### config.mk
export PLATFORM = asap7
export DESIGN_NAME = bin2bcd_seg
export DESIGN_NICKNAME = d
export VERILOG_FILES = /design/src/rtl/bin2bcd_seg.sv
export SDC_FILE = /design/constraint.sdc
export NUM_CORES = 1
export LEC_CHECK = 0
export BUFFER_PORTS_ARGS = -buffer_cell BUFx2_ASAP7_75t_R
export CAP_MARGIN = 20
export CORE_AREA = 0.8 0.8 13.8 14
export CORNER = BC
export DETAILED_ROUTE_END_ITERATION = 12
export DIE_AREA = 0 0 14.6 14.8
export PLACE_DENSITY = 0.59
export SETUP_SLACK_MARGIN = 15.0
export SLEW_MARGIN = 20
export SYNTH_ARGS = -nofsm -noshare
export SYNTH_HDL_FRONTEND = slang
export SYNTH_SLANG_ARGS = --single-unit
### constraint.sdc
# times in ps, capacitances in fF
create_clock -name clk -period 240 [get_ports clk]
set_input_delay 12 -clock clk [delete_from_list [all_inputs] [get_ports clk]]
set_output_delay 12 -clock clk [all_outputs]
set_load 2 [all_outputs]
### src/rtl/bin2bcd_seg.sv
// rtl/bin2bcd_seg.sv - sequential binary-to-BCD converter with 4-digit seven-segment encoder
//
// Captures an unsigned word and its error flag on start, converts it using
// shift-add-3 (double-dabble), one bit per cycle. It then loads registered BCD
// digits and active-low segment patterns, blanking leading zeros.
//
// Ports:
//   clk       rising-edge clock
//   rst       asynchronous active-high reset
//   start     conversion request, sampled only while idle
//   bin       unsigned value to convert (WIDTH bits, 1..13), sampled with start
//   err       error flag, sampled with start; shows dashes on all digits
//   busy      high while a conversion is in progress
//   done      one-cycle pulse when bcd/seg_* take their new values
//   bcd       {thousands, hundreds, tens, units}, 4 bits each
//   seg_1 .. seg_1000  active-low segments, bit0 = a .. bit6 = g
module bin2bcd_seg #(
    parameter int WIDTH = 12
) (
    input  logic             clk,
    input  logic             rst,
    input  logic             start,
    input  logic [WIDTH-1:0] bin,
    input  logic             err,
    output logic             busy,
    output logic             done,
    output logic [15:0]      bcd,
    output logic [6:0]       seg_1,
    output logic [6:0]       seg_10,
    output logic [6:0]       seg_100,
    output logic [6:0]       seg_1000
);

    localparam int CW = $clog2(WIDTH + 1);

    localparam logic [6:0] SEG_BLANK = 7'b1111111;
    localparam logic [6:0] SEG_DASH  = 7'b0111111;
    localparam logic [6:0] SEG_ZERO  = 7'b1000000;

    typedef enum logic [1:0] {
        S_IDLE,
        S_SHIFT,
        S_LOAD
    } state_t;

    state_t              state;
    // {BCD scratch, remaining binary bits}, shifted left as one vector
    logic [15+WIDTH:0]   work;
    logic [CW-1:0]       cnt;
    logic                err_q;

    logic [15:0]         scratch;
    logic [15:0]         scratch_adj;
    logic [15+WIDTH:0]   work_next;
    logic                blank_1000;
    logic                blank_100;
    logic                blank_10;

    function automatic logic [6:0] seg_of(input logic [3:0] d);
        logic [6:0] s;
        case (d)
            4'd0:    s = 7'b1000000;
            4'd1:    s = 7'b1111001;
            4'd2:    s = 7'b0100100;
            4'd3:    s = 7'b0110000;
            4'd4:    s = 7'b0011001;
            4'd5:    s = 7'b0010010;
            4'd6:    s = 7'b0000010;
            4'd7:    s = 7'b1111000;
            4'd8:    s = 7'b0000000;
            4'd9:    s = 7'b0010000;
            default: s = SEG_BLANK;
        endcase
        return s;
    endfunction

    always_comb begin
        scratch     = work[15+WIDTH:WIDTH];
        scratch_adj = scratch;
        // Correct each nibble before the shift so it carries cleanly past 9
        for (int i = 0; i < 4; i++) begin
            if (scratch[4*i +: 4] >= 4'd5) begin
                scratch_adj[4*i +: 4] = scratch[4*i +: 4] + 4'd3;
            end
        end
        work_next = {scratch_adj, work[WIDTH-1:0]} << 1;

        // A digit blanks only when it and every more-significant digit are zero
        blank_1000 = (scratch[15:12] == 4'd0);
        blank_100  = blank_1000 && (scratch[11:8] == 4'd0);
        blank_10   = blank_100  && (scratch[7:4]  == 4'd0);
    end

    always_ff @(posedge clk or posedge rst) begin
        if (rst) begin
            state    <= S_IDLE;
            work     <= '0;
            cnt      <= '0;
            err_q    <= 1'b0;
            busy     <= 1'b0;
            done     <= 1'b0;
            bcd      <= 16'h0000;
            seg_1    <= SEG_ZERO;
            seg_10   <= SEG_BLANK;
            seg_100  <= SEG_BLANK;
            seg_1000 <= SEG_BLANK;
        end else begin
            done <= 1'b0;
            case (state)
                S_IDLE: begin
                    if (start) begin
                        work  <= {16'h0000, bin};
                        err_q <= err;
                        cnt   <= CW'(WIDTH);
                        busy  <= 1'b1;
                        state <= S_SHIFT;
                    end
                end
                S_SHIFT: begin
                    work <= work_next;
                    cnt  <= cnt - CW'(1);
                    if (cnt == CW'(1)) begin
                        state <= S_LOAD;
                    end
                end
                S_LOAD: begin
                    bcd  <= scratch;
                    done <= 1'b1;
                    busy <= 1'b0;
                    if (err_q) begin
                        seg_1    <= SEG_DASH;
                        seg_10   <= SEG_DASH;
                        seg_100  <= SEG_DASH;
                        seg_1000 <= SEG_DASH;
                    end else begin
                        seg_1    <= seg_of(scratch[3:0]);
                        seg_10   <= blank_10   ? SEG_BLANK : seg_of(scratch[7:4]);
                        seg_100  <= blank_100  ? SEG_BLANK : seg_of(scratch[11:8]);
                        seg_1000 <= blank_1000 ? SEG_BLANK : seg_of(scratch[15:12]);
                    end
                    state <= S_IDLE;
                end
                default: state <= S_IDLE;
            endcase
        end
    end

endmodule

# After elaboration in Yosys (flattened, before gate mapping)
# Memory sizes are Yosys's and may differ from the RTL's.
# Index checks and enable logic that the tools add are counted.
# classes
n_lt_le_gt_ge	4
muxes	21
addsub	5
n_eq_ne	5
n_reduce_logical	12
# ops
op	count
$pmux W28 S2	1
$mux W7	7
$mux W28	1
$ge A4 B3 Y1 const B	4
$mux W4	4
$add A4 B2 Y4 const B	3
$logic_not A4 Y1	3
$pmux W4 S2	1
$reduce_and A2 Y1	4
$eq A4 B1 Y1 const B	1
$mux W2	2
$ne A2 B2 Y1 const B	2
$pmux W2 S2	1
$reduce_bool A2 Y1	2
$sub A4 B1 Y4 const B	1
$add A3 B2 Y3 const B	1
$mux W3	1
$eq A2 B1 Y1 const B	1
$eq A2 B2 Y1 const B	1
$logic_and A1 B1 Y1	2
$logic_not A2 Y1	1
$mux W1	2
$pmux W1 S2	1
# totals
n_memories	4
input_bits	16
output_inout_bits	46
ff_bits	81
romBits	448
elab_cells	62
# memory_table
name	depth	width	rd	rd_clocked_by_memory_dff	wr	line_no	text
(name not given)	16	7	1	0	0	61	case (d)
(name not given)	16	7	1	0	0	61	
(name not given)	16	7	1	0	0	61	
(name not given)	16	7	1	0	0	61	

# Depth between registers and ports, before layout
# Gate-level depths: netlist (run 1).
# depth
ltp_word	5
depth_mapped	6
ltp_nobuf	5

# Worst setup path before layout (run 1)
# No wires, ideal clock.
# synth_path
path_type	flip-flop to flip-flop
from	register state[1]
to	register seg_1000[1]
stages_incl_launch_ff	6
slack_ps	85.2
t_required_ps	225.1
period_less_slack_ps	154.8
setup_time_ps	14.9
n_path_buf	2
t_arrival_ps	139.9
path_cell_list	DFFASRHQNx1 > INVx3 > NAND2x2 > BUFx6f > BUFx4f > AO221x1
# synth_via
elab_chain_cells	1
# synth_rtl
element	line_no	text
start: declaration	46	state_t state;
start signal: assignment	96	state <= S_IDLE;
start signal: assignment	116	state <= S_SHIFT;
start signal: assignment	123	state <= S_LOAD;
$eq A2 B2 Y1	109	case (state)
end signal: assignment	139	seg_1000 <= blank_1000 ? SEG_BLANK : seg_of(scratch[15:12]);
end: declaration	31	output logic [6:0] seg_1000
# No other way between the ends.
# A chain may end at the register's enable or synchronous reset.

# Final worst setup path (run 1)
# layout_path
from	register state[1]
to	register seg_1000[4]
# The elaborated chain is that of the path after synthesis.

==> impl_metrics.csv, run 1 <==
group,metric,value,unit
timing,setup_viol,0,
cts,clockBufferDepth,2,
cts,insertion_delay,49,ps
synthesis,synth_ff_type,"DFFASRHQNx1",
cts,postCtsResizedCells,0,
synthesis,async_flop_share,100.0,%
power_and_ir_drop,p_per_area,37000,mW/mm^2
power_and_ir_drop,clkPwrFrac,11.8,%
cts,cts_sinks,81,
floorplan,fp.dieW,14.60,microns
timing,whs,5.217,ps
power_and_ir_drop,total_power,0.002901,W
synthesis,yosysSeqAreaShare,46.68,%
synthesis,synth.most_common_cell,"INVx1",
power_and_ir_drop,ir_worst_vdd,6084,uV
place,dp.cells,680,
floorplan,die_h,14.80,microns
timing,maxSlewViolCount,0,
setup_path,crit_path_max_incr_delay,66,ps
synthesis,ys_top_cells_by_count,"INVx1, DFFASRHQNx1, AO21x1",
routing,wl,1344,microns
timing,fin_crit_sh,89.62,%
synthesis,synth.avg_cell_area,0.1412,sq um
grt,grt_pass1_vias,4376,
cts,cts-root-buf,"BUFx4",
synthesis,syn_inst,466,
routing,dr_total_vias,4869,
grt,track_usage,7.984,%
finish,area_growth,19.19,%
synthesis,synth_top_area_cell,"DFFASRHQNx1",
run,maxCapViolCount,0,
run_status,outcome,"complete, no violations",
routing,viasPerCell,6.688,
place,gp_congestion,0.5481,
routing,drt.antenna.violating_nets,0,
setup_path,reg2reg_depth,5,
setup_path,crit_start,"state[1]$_DFFE_PP0P_",
floorplan,core_area,168.0,sq um
place,dpl_cell_area,74.31,sq um
timing,slew_headroom,76.21,%
floorplan,num_io_pins,62,
routing,first_iter_violations,155,
power_and_ir_drop,switchingPower,0.001177,W
power_and_ir_drop,pwr-share-seq,35.3,%
synthesis,ys_ff_latch,81,
timing,skew,3.386,ps
setup_path,r2r-start,"state[1]$_DFFE_PP0P_",
timing,fin_setup_tns,0,ps
synthesis,ys_types,38,
cts,cts.htree.levels,3,
routing,wl_per_cell,1.846,microns
place,dpl.hpwl,927.3,microns
routing,first_pass_iters,4,
setup_path,path_max_fanout,28,
power_and_ir_drop,p_comb_share,52.9,%
cts,worst_setup_hold_path_clk_slew,20,ps
timing,period_needed,215.1,ps
timing,rsz0062_at_grt,"no",
synthesis,yosysWarningCount,1,
power_and_ir_drop,p_sw_share,40.58,%
setup_path,worstPathArrival,251,ps
floorplan,rows,48,
routing,drc,0,
place,port_buffers,61,
min_path,hold_class,"in2reg",
synthesis,yosysTopAreaCellShare,46.68,%
setup_path,required,276,ps
finish,design_area,78.41,sq um
power_and_ir_drop,p_leak,36.70,nW
timing,fmax,4649,MHz
finish,drive_above_1_share,33.86,%
cts,cts_buffers,9,
synthesis,syn_area,65.79,sq um
setup_path,crit_chain,"INVx3, NAND2x2, BUFx3, OR2x2, AO21x1",
min_path,min_from,"err",
setup_path,critPathLaunchType,"flip-flop",
power_and_ir_drop,power.internal,0.001724,W
min_path,worstHoldPathCells,6,
finish,instances_no_fill,728,
finish,diodes,0,
timing,tightest_slew,76.14,ps
cts,cts_tree,"built",
setup_path,cp-end-kind,"flip-flop",
setup_path,criticalPathCategory,"reg2reg",
setup_path,cpMaxStageDelayCell,"DFFASRHQNx1",
floorplan,initial_core_util,39.17,%
floorplan,die-area,216.1,sq um
grt,grt_max_degree,31,
grt,overflow,0,
synthesis,synthTopCellsByArea,"DFFASRHQNx1, INVx1, AO21x1",
finish,nets,643,
timing,timing.final.hold_violations,0,
grt,grt_pass1_wl,2191,microns
==> cell type report <==
class | instances | area [sq um]
Clock buffer | 11 | 1.327
Clock inverter | 5 | 0.4374
Fill cell | 917 | 89.55
Inverter | 87 | 3.922
Multi-Input combinational cell | 261 | 27.70
Sequential cell | 81 | 30.71
Tap cell | 96 | 2.799
Tie cell | 81 | 3.543
Timing Repair Buffer | 106 | 7.975
==> through the flow <==
stage,setup slack (ps),utilization [%]
3_5_place_dp,27.26,44.24
5_1_grt,17.27,46.68
3_3_place_gp,31.16,44.24
4_1_cts,24.89,46.64
6_report,24.90,46.68
2_1_floorplan,85.25,-
==> metal layers <==
layer | vias to the layer above | global-route usage [%] | routed length [microns]
M7 | - | 0 | 0
M5 | 0 | 2.419 | 33
M2 | 2739 | 18.91 | 532
M4 | 41 | 1.778 | 108
M6 | 0 | 0 | 0
M3 | 269 | 15.92 | 669
M1 | 1820 | - | -
==> flip-flops by register name, summed over array words and instances, names as in the netlist, 2 cells and up <==
signal and cells:
work 28, bcd 16, seg_1000 7, seg_100 7, seg_10 7, seg_1 7
cnt 4, state 2
==> repair_timing <==
item | CTS | global route
endpoints found under the hold margin | 34 | 1
hold buffers | 31 | 1
setup buffers | 0 | 0
setup endpoints to repair | 0 | 0
==> cell families (layout without fill, tap and decap cells) <==
group	Yosys count	after routing	synth area share, %
adder cells (fa/ha/maj)	1	1	0.1995
XOR/XNOR	10	10	2.438
AND/OR/NAND/NOR	95	95	13.32
AO/OA/AOI/OAI	155	155	26.15
flip-flops	81	81	46.68
buffers and inverters	123	209	11.15
other	1	81	0.06649
==> power by group through the flow <==
stage / logic (W) / registers, W / clock network (W)
floorplan: 0.00144 / 0.000920 / 0
CTS: 0.00154 / 0.00102 / 0.000348
global placement: 0.00152 / 0.00103 / 0
finish: 0.00154 / 0.00102 / 0.000342
detailed placement: 0.00153 / 0.00104 / 0
global route: 0.00161 / 0.00104 / 0.000365
==> worst max-delay path: cells and delay by family, from the launching register on <==
family                 cells  cell delay [ps]
AOI/OAI and AO/OA          1               13
and+or+nand+nor            2               49
DFF                        1               66
buffers and inverters      2               71
==> worst paths after layout <==
kind / endpoint / slack [ps]
min in group asynchronous: bcd[7]$_DFFE_PP0P_ / 10
max in group asynchronous: state[1]$_DFFE_PP0P_ / 138
setup / recovery: seg_1000[4]$_DFFE_PP1P_ / 25
hold / removal: err_q$_DFFE_PP0P_ / 5
hold reg to reg: work[6]$_DFFE_PP0P_ / 38
setup reg to reg: seg_1000[4]$_DFFE_PP1P_ / 25
==> layout by cell type (no fill, tap or decap), types with 8 or more instances in the layout <==
cell	count
INVx1	83
AO32x1	11
AO21x1	40
BUFx4	9
NAND2x1	12
OAI21x1	8
AOI21x1	18
DFFASRHQNx1	81
AOI22x1	10
OA21x2	34
AND3x1	15
BUFx3	12
OA211x2	18
OR3x1	33
AND2x2	10
BUFx2	93
TIEHIx1	81
No activity file was read; power rests on OpenSTA's default activity.
==> inputs of run 2 (changes only) <==
--- a/config.mk
+++ b/config.mk
@@ -11,9 +11,10 @@
 export CORNER = BC
 export DETAILED_ROUTE_END_ITERATION = 12
 export DIE_AREA = 0 0 14.6 14.8
-export PLACE_DENSITY = 0.59
+export GPL_TIMING_DRIVEN = 1
+export PLACE_DENSITY = 0.57
 export SETUP_SLACK_MARGIN = 15.0
-export SLEW_MARGIN = 20
+export SLEW_MARGIN = 15
 export SYNTH_ARGS = -nofsm -noshare
 export SYNTH_HDL_FRONTEND = slang
 export SYNTH_SLANG_ARGS = --single-unit
==> constraint.sdc (replaced) <==
# times in ps, capacitances in fF
create_clock -name clk -period 220 [get_ports clk]
set_input_delay 11 -clock clk [delete_from_list [all_inputs] [get_ports clk]]
set_output_delay 11 -clock clk [all_outputs]
set_load 2 [all_outputs]
==> impl_metrics.csv, run 2 (same netlist as run 1, synthesis figures left out) <==
group,metric,value,unit
cts,postCtsResizedCells,0,
floorplan,fp.dieW,14.60,microns
finish,top_regs,"work: 28 flops, bcd: 16 flops",
cts,insertion_delay,49,ps
timing,slew_headroom,57.24,%
cts,cts_setup_buffers,0,
routing,viasPerCell,6.661,
finish,multi_input_area,27.70,sq um
grt,grt_pass1_vias,4571,
run,maxCapViolCount,0,
timing,skew,2.953,ps
power_and_ir_drop,p_per_area,40620,mW/mm^2
cts,cts_sinks,81,
setup_path,required,264,ps
power_and_ir_drop,ir_worst_vdd,7471,uV
power_and_ir_drop,p_leak,37.48,nW
finish,drive_above_1_share,34.17,%
min_path,hold_class,"in2async",
floorplan,core_area,168.0,sq um
routing,first_pass_iters,3,
setup_path,critPathLaunchType,"flip-flop",
routing,dr_total_vias,4869,
finish,largest_reg_flops,28,
place,gp_congestion,0.5613,
cts,worst_setup_hold_path_clk_slew,19,ps
routing,drt.antenna.violating_nets,0,
finish,nets,646,
timing,rsz0062_at_grt,"no",
timing,fin_crit_sh,86.73,%
timing,fmax,5241,MHz
cts,cts-root-buf,"BUFx4",
floorplan,num_io_pins,62,
timing,setup_viol,0,
finish,area.sequential,30.71,sq um
routing,first_iter_violations,147,
setup_path,cp-end-kind,"flip-flop",
floorplan,rows,48,
finish,final_cell_mix,"BUFx2, INVx1, DFFASRHQNx1, TIEHIx1, AO21x1",
routing,wl,1366,microns
run_status,outcome,"complete, no violations",
routing,drc,0,
finish,area_growth,20.01,%
place,dpl.hpwl,953.7,microns
timing,period_needed,190.8,ps
cts,cts_buffers,9,
timing,fin_setup_tns,0,ps
setup_path,worstPathArrival,235,ps
finish,top_register,"work",
floorplan,die_h,14.80,microns
timing,maxSlewViolCount,0,
floorplan,initial_core_util,39.17,%
floorplan,die-area,216.1,sq um
timing,tightest_slew,136.8,ps
routing,wl_per_cell,1.869,microns
finish,diodes,0,
grt,grt_pass1_wl,2230,microns
finish,nFillCells,888,
cts,cts.htree.levels,3,
cts,cts_tree,"built",
setup_path,criticalPathCategory,"reg2reg",
grt,track_usage,8.158,%
setup_path,path_max_fanout,28,
timing,timing.final.hold_violations,0,
finish,final_common_cell,"BUFx2",
grt,grt_max_degree,35,
finish,final_util,47.01,%
grt,overflow,0,
cts,clockBufferDepth,2,
place,port_buffers,61,
[run 2: changes by cell type in the layout (fill, tap and decap cells not counted)]
cell / before / now
INVx3: 3 / 2
INVx5: 3 / 2
BUFx3: 12 / 16
BUFx8: 1 / 4
BUFx2: 93 / 90
BUFx6f: 1 / 3
BUFx12: 1 / 0
[run 2: critical path: stages, from the launching register on]
cell,delay (ps)
DFFASRHQNx1,61
INVx3,25
NAND2x2,22
INVx5,18
OA211x2,36
AO21x1,16
[run 2: path summary, 6_finish.rpt]
path	start	to	slack (ps)	cells after the start
worst max-delay path	state[1]$_DFFE_PP0P_	seg_1[6]$_DFFE_PP1P_	29	5
worst min-delay path	rst	bcd[11]$_DFFE_PP0P_	4	3
worst max register to register	state[1]$_DFFE_PP0P_	seg_1[6]$_DFFE_PP1P_	29	5
worst min register to register	work[6]$_DFFE_PP0P_	work[6]$_DFFE_PP0P_	38	1
max in group asynchronous	rst	cnt[0]$_DFFE_PP0P_	142	4
min in group clk	err	err_q$_DFFE_PP0P_	7	6
[run 2: through the flow]
stage	instances	hold WS, ps	total power, W	worst slack, ps	cell area, sq um
2_1_floorplan	546	12.95	0.002579	65.25	69.30
4_1_cts	731	1.435	0.003220	30.80	78.95
3_5_place_dp	686	25.38	0.002828	34.24	74.96
3_3_place_gp	686	25.04	0.002816	37.32	74.96
5_1_grt	731	2.203	0.003333	22.45	78.95
6_report	731	3.766	0.003207	29.19	78.95
[run 2: area by class of cell]
type                            instances  area share, %
Clock inverter                          3         0.3324
Inverter                               87          4.968
Clock buffer                           13          2.050
Timing Repair Buffer                  109          10.64
Multi-Input combinational cell        261          35.09
Sequential cell                        81          38.89
Tap cell                               96          3.546
Tie cell                               81          4.488
[run 2: layer usage]
metal / wire length, microns / global-route usage (%) / vias up
M6: 0 / 0 / 0
M5: 38 / 2.673 / 0
M1: - / - / 1826
M7: 0 / 0 / -
M3: 677 / 16.02 / 232
M4: 105 / 2.038 / 42
M2: 545 / 19.22 / 2769
[run 2: where the power goes]
group | leakage (nW) | total [W] | internal [W] | switching [W]
Sequential | 8.84 | 0.00108 | 0.000842 | 0.000234
Clock | 1.49 | 0.000388 | 0.000188 | 0.000200
Combinational | 27.1 | 0.00174 | 0.000894 | 0.000849
[run 2: repair_timing]
| item | 4_1_cts | 5_1_grt |
|---|---|---|
| setup endpoints to repair | 0 | 0 |
| hold buffers | 29 | 0 |
| hold endpoints to repair | 24 | 0 |
==> inputs of run 3 (changes only) <==
--- a/config.mk
+++ b/config.mk
@@ -12,7 +12,7 @@
 export DETAILED_ROUTE_END_ITERATION = 12
 export DIE_AREA = 0 0 14.6 14.8
 export GPL_TIMING_DRIVEN = 1
-export PLACE_DENSITY = 0.57
+export PLACE_DENSITY = 0.64
 export SETUP_SLACK_MARGIN = 15.0
 export SLEW_MARGIN = 15
 export SYNTH_ARGS = -nofsm -noshare
==> impl_metrics.csv, run 3 (same netlist as run 1, synthesis figures left out) <==
group,metric,value,unit
setup_path,required,254,ps
setup_path,cpLargestDelayFamily,"flip-flops",
routing,dr_total_vias,4966,
grt,track_usage,7.981,%
cts,cts.htree.levels,3,
finish,diodes,0,
finish,design_area,78.53,sq um
place,port_buffers,61,
run,maxCapViolCount,0,
place,dpl.hpwl,937.4,microns
finish,top_regs,"work: 28 flops, bcd: 16 flops",
power_and_ir_drop,p_per_area,40280,mW/mm^2
place,dp.cells,683,
cts,cts-root-buf,"BUFx4",
cts,cts_buffers,9,
setup_path,cp-end-kind,"flip-flop",
finish,area_growth,19.37,%
timing,maxSlewViolCount,0,
place,gp_congestion,0.5525,
finish,instances_no_fill,726,
setup_path,path_buf_inv,1,
floorplan,initial_core_util,39.17,%
floorplan,die-area,216.1,sq um
cts,worst_setup_hold_path_clk_slew,19,ps
grt,overflow,0,
place,dpl_cell_area,74.81,sq um
timing,skew,3.273,ps
routing,drc,0,
setup_path,r2r_setup_slack,30,ps
power_and_ir_drop,p_leak,37.20,nW
timing,fin_crit_sh,86.55,%
timing,tightest_slew,79.06,ps
setup_path,path_max_fanout,30,
cts,clockBufferDepth,2,
floorplan,fp.dieW,14.60,microns
timing,period_needed,190.4,ps
timing,fmax,5252,MHz
grt,grt_pass1_vias,4543,
grt,grt_pass1_wl,2207,microns
finish,area.sequential,30.71,sq um
setup_path,criticalPathCategory,"reg2reg",
finish,drive_above_1_share,33.65,%
setup_path,cpMaxStageDelayCell,"DFFASRHQNx1",
setup_path,crit_path_max_incr_delay,52,ps
cts,cts_setup_buffers,0,
finish,final_common_cell,"BUFx2",
cts,cts_sinks,81,
routing,drt.antenna.violating_nets,0,
finish,final_cell_mix,"BUFx2, INVx1, DFFASRHQNx1, TIEHIx1, AO21x1",
finish,nFillCells,883,
routing,first_iter_violations,97,
grt,grt_max_degree,31,
finish,largest_reg_flops,28,
routing,first_pass_iters,4,
routing,viasPerCell,6.840,
timing,whs,1.492,ps
run_status,outcome,"complete, no violations",
finish,multi_input_area,27.70,sq um
min_path,hold_class,"in2async",
cts,cts_tree,"built",
finish,nets,643,
routing,wl,1351,microns
timing,setup_viol,0,
finish,top_register,"work",
floorplan,die_h,14.80,microns
power_and_ir_drop,ir_worst_vdd,8506,uV
timing,timing.final.hold_violations,0,
floorplan,core_area,168.0,sq um
timing,slew_headroom,75.29,%
timing,fin_setup_tns,0,ps
floorplan,num_io_pins,62,
setup_path,worstPathArrival,225,ps
timing,rsz0062_at_grt,"no",
setup_path,critPathLaunchType,"flip-flop",
cts,insertion_delay,48,ps
floorplan,rows,48,
setup_path,crit_chain,"BUFx6f, AND2x2, OA211x2, AOI21x1",
routing,wl_per_cell,1.861,microns
[run 3: cell count changes in the layout (fill, tap and decap cells not counted), sizes merged]
cell and delta:
BUF -4, INV -1
[run 3: layer usage]
layer / vias up / share of wire, % / wire [microns] / global-route usage [%]
M3: 286 / 50 / 681 / 15.95
M5: 0 / 2.6 / 35 / 2.458
M1: 1818 / - / - / -
M7: - / 0 / 0 / 0
M2: 2818 / 39 / 525 / 18.75
M4: 44 / 8.1 / 109 / 1.834
M6: 0 / 0 / 0 / 0
[run 3: worst paths after layout]
| path | from | to | cells past startpoint |
|---|---|---|---|
| worst min-delay path | rst | work[25]$_DFFE_PP0P_ | 4 |
| worst max register to register | state[1]$_DFFE_PP0P_ | work[7]$_DFFE_PP0P_ | 4 |
| max in group asynchronous | rst | seg_1000[1]$_DFFE_PP1P_ | 5 |
| min in group clk | bin[3] | work[3]$_DFFE_PP0P_ | 5 |
| worst min register to register | seg_10[0]$_DFFE_PP1P_ | seg_10[0]$_DFFE_PP1P_ | 1 |
| worst max-delay path | state[1]$_DFFE_PP0P_ | work[7]$_DFFE_PP0P_ | 4 |
[run 3: timing repair]
action | 4_1_cts | 5_1_grt
gates resized for setup | 0 | 0
hold endpoints to repair | 35 | 0
hold buffers | 29 | 0
endpoints found under the setup margin | 0 | 0
[run 3: worst register-to-register path, stage by stage, from the launching register on]
cell         delay, ps
DFFASRHQNx1         52
BUFx6f              25
AND2x2              54
OA211x2             38
AOI21x1              9
[run 3: power breakdown]
part	total [W]	switching [W]	internal (W)
sequential	0.00110	0.000253	0.000843
clock	0.000349	0.000185	0.000164
combinational	0.00172	0.000827	0.000891
[run 3: area by class of cell]
class                           instances  share of cell area [%]
Tie cell                               81                   4.512
Tap cell                               96                   3.565
Clock inverter                          2                  0.2042
Clock buffer                           12                   1.838
Inverter                               87                   4.994
Timing Repair Buffer                  106                   10.51
Multi-Input combinational cell        261                   35.28
Sequential cell                        81                   39.10
[run 3: through the flow]
step                worst slack, ps  power (W)  util [%]
global placement              44.80   0.002798     44.54
floorplan                     65.25   0.002579         -
detailed placement            43.05   0.002815     44.54
global route                  34.49   0.003288     46.75
CTS                           39.83   0.003171     46.75
finish                        29.60   0.003163     46.75
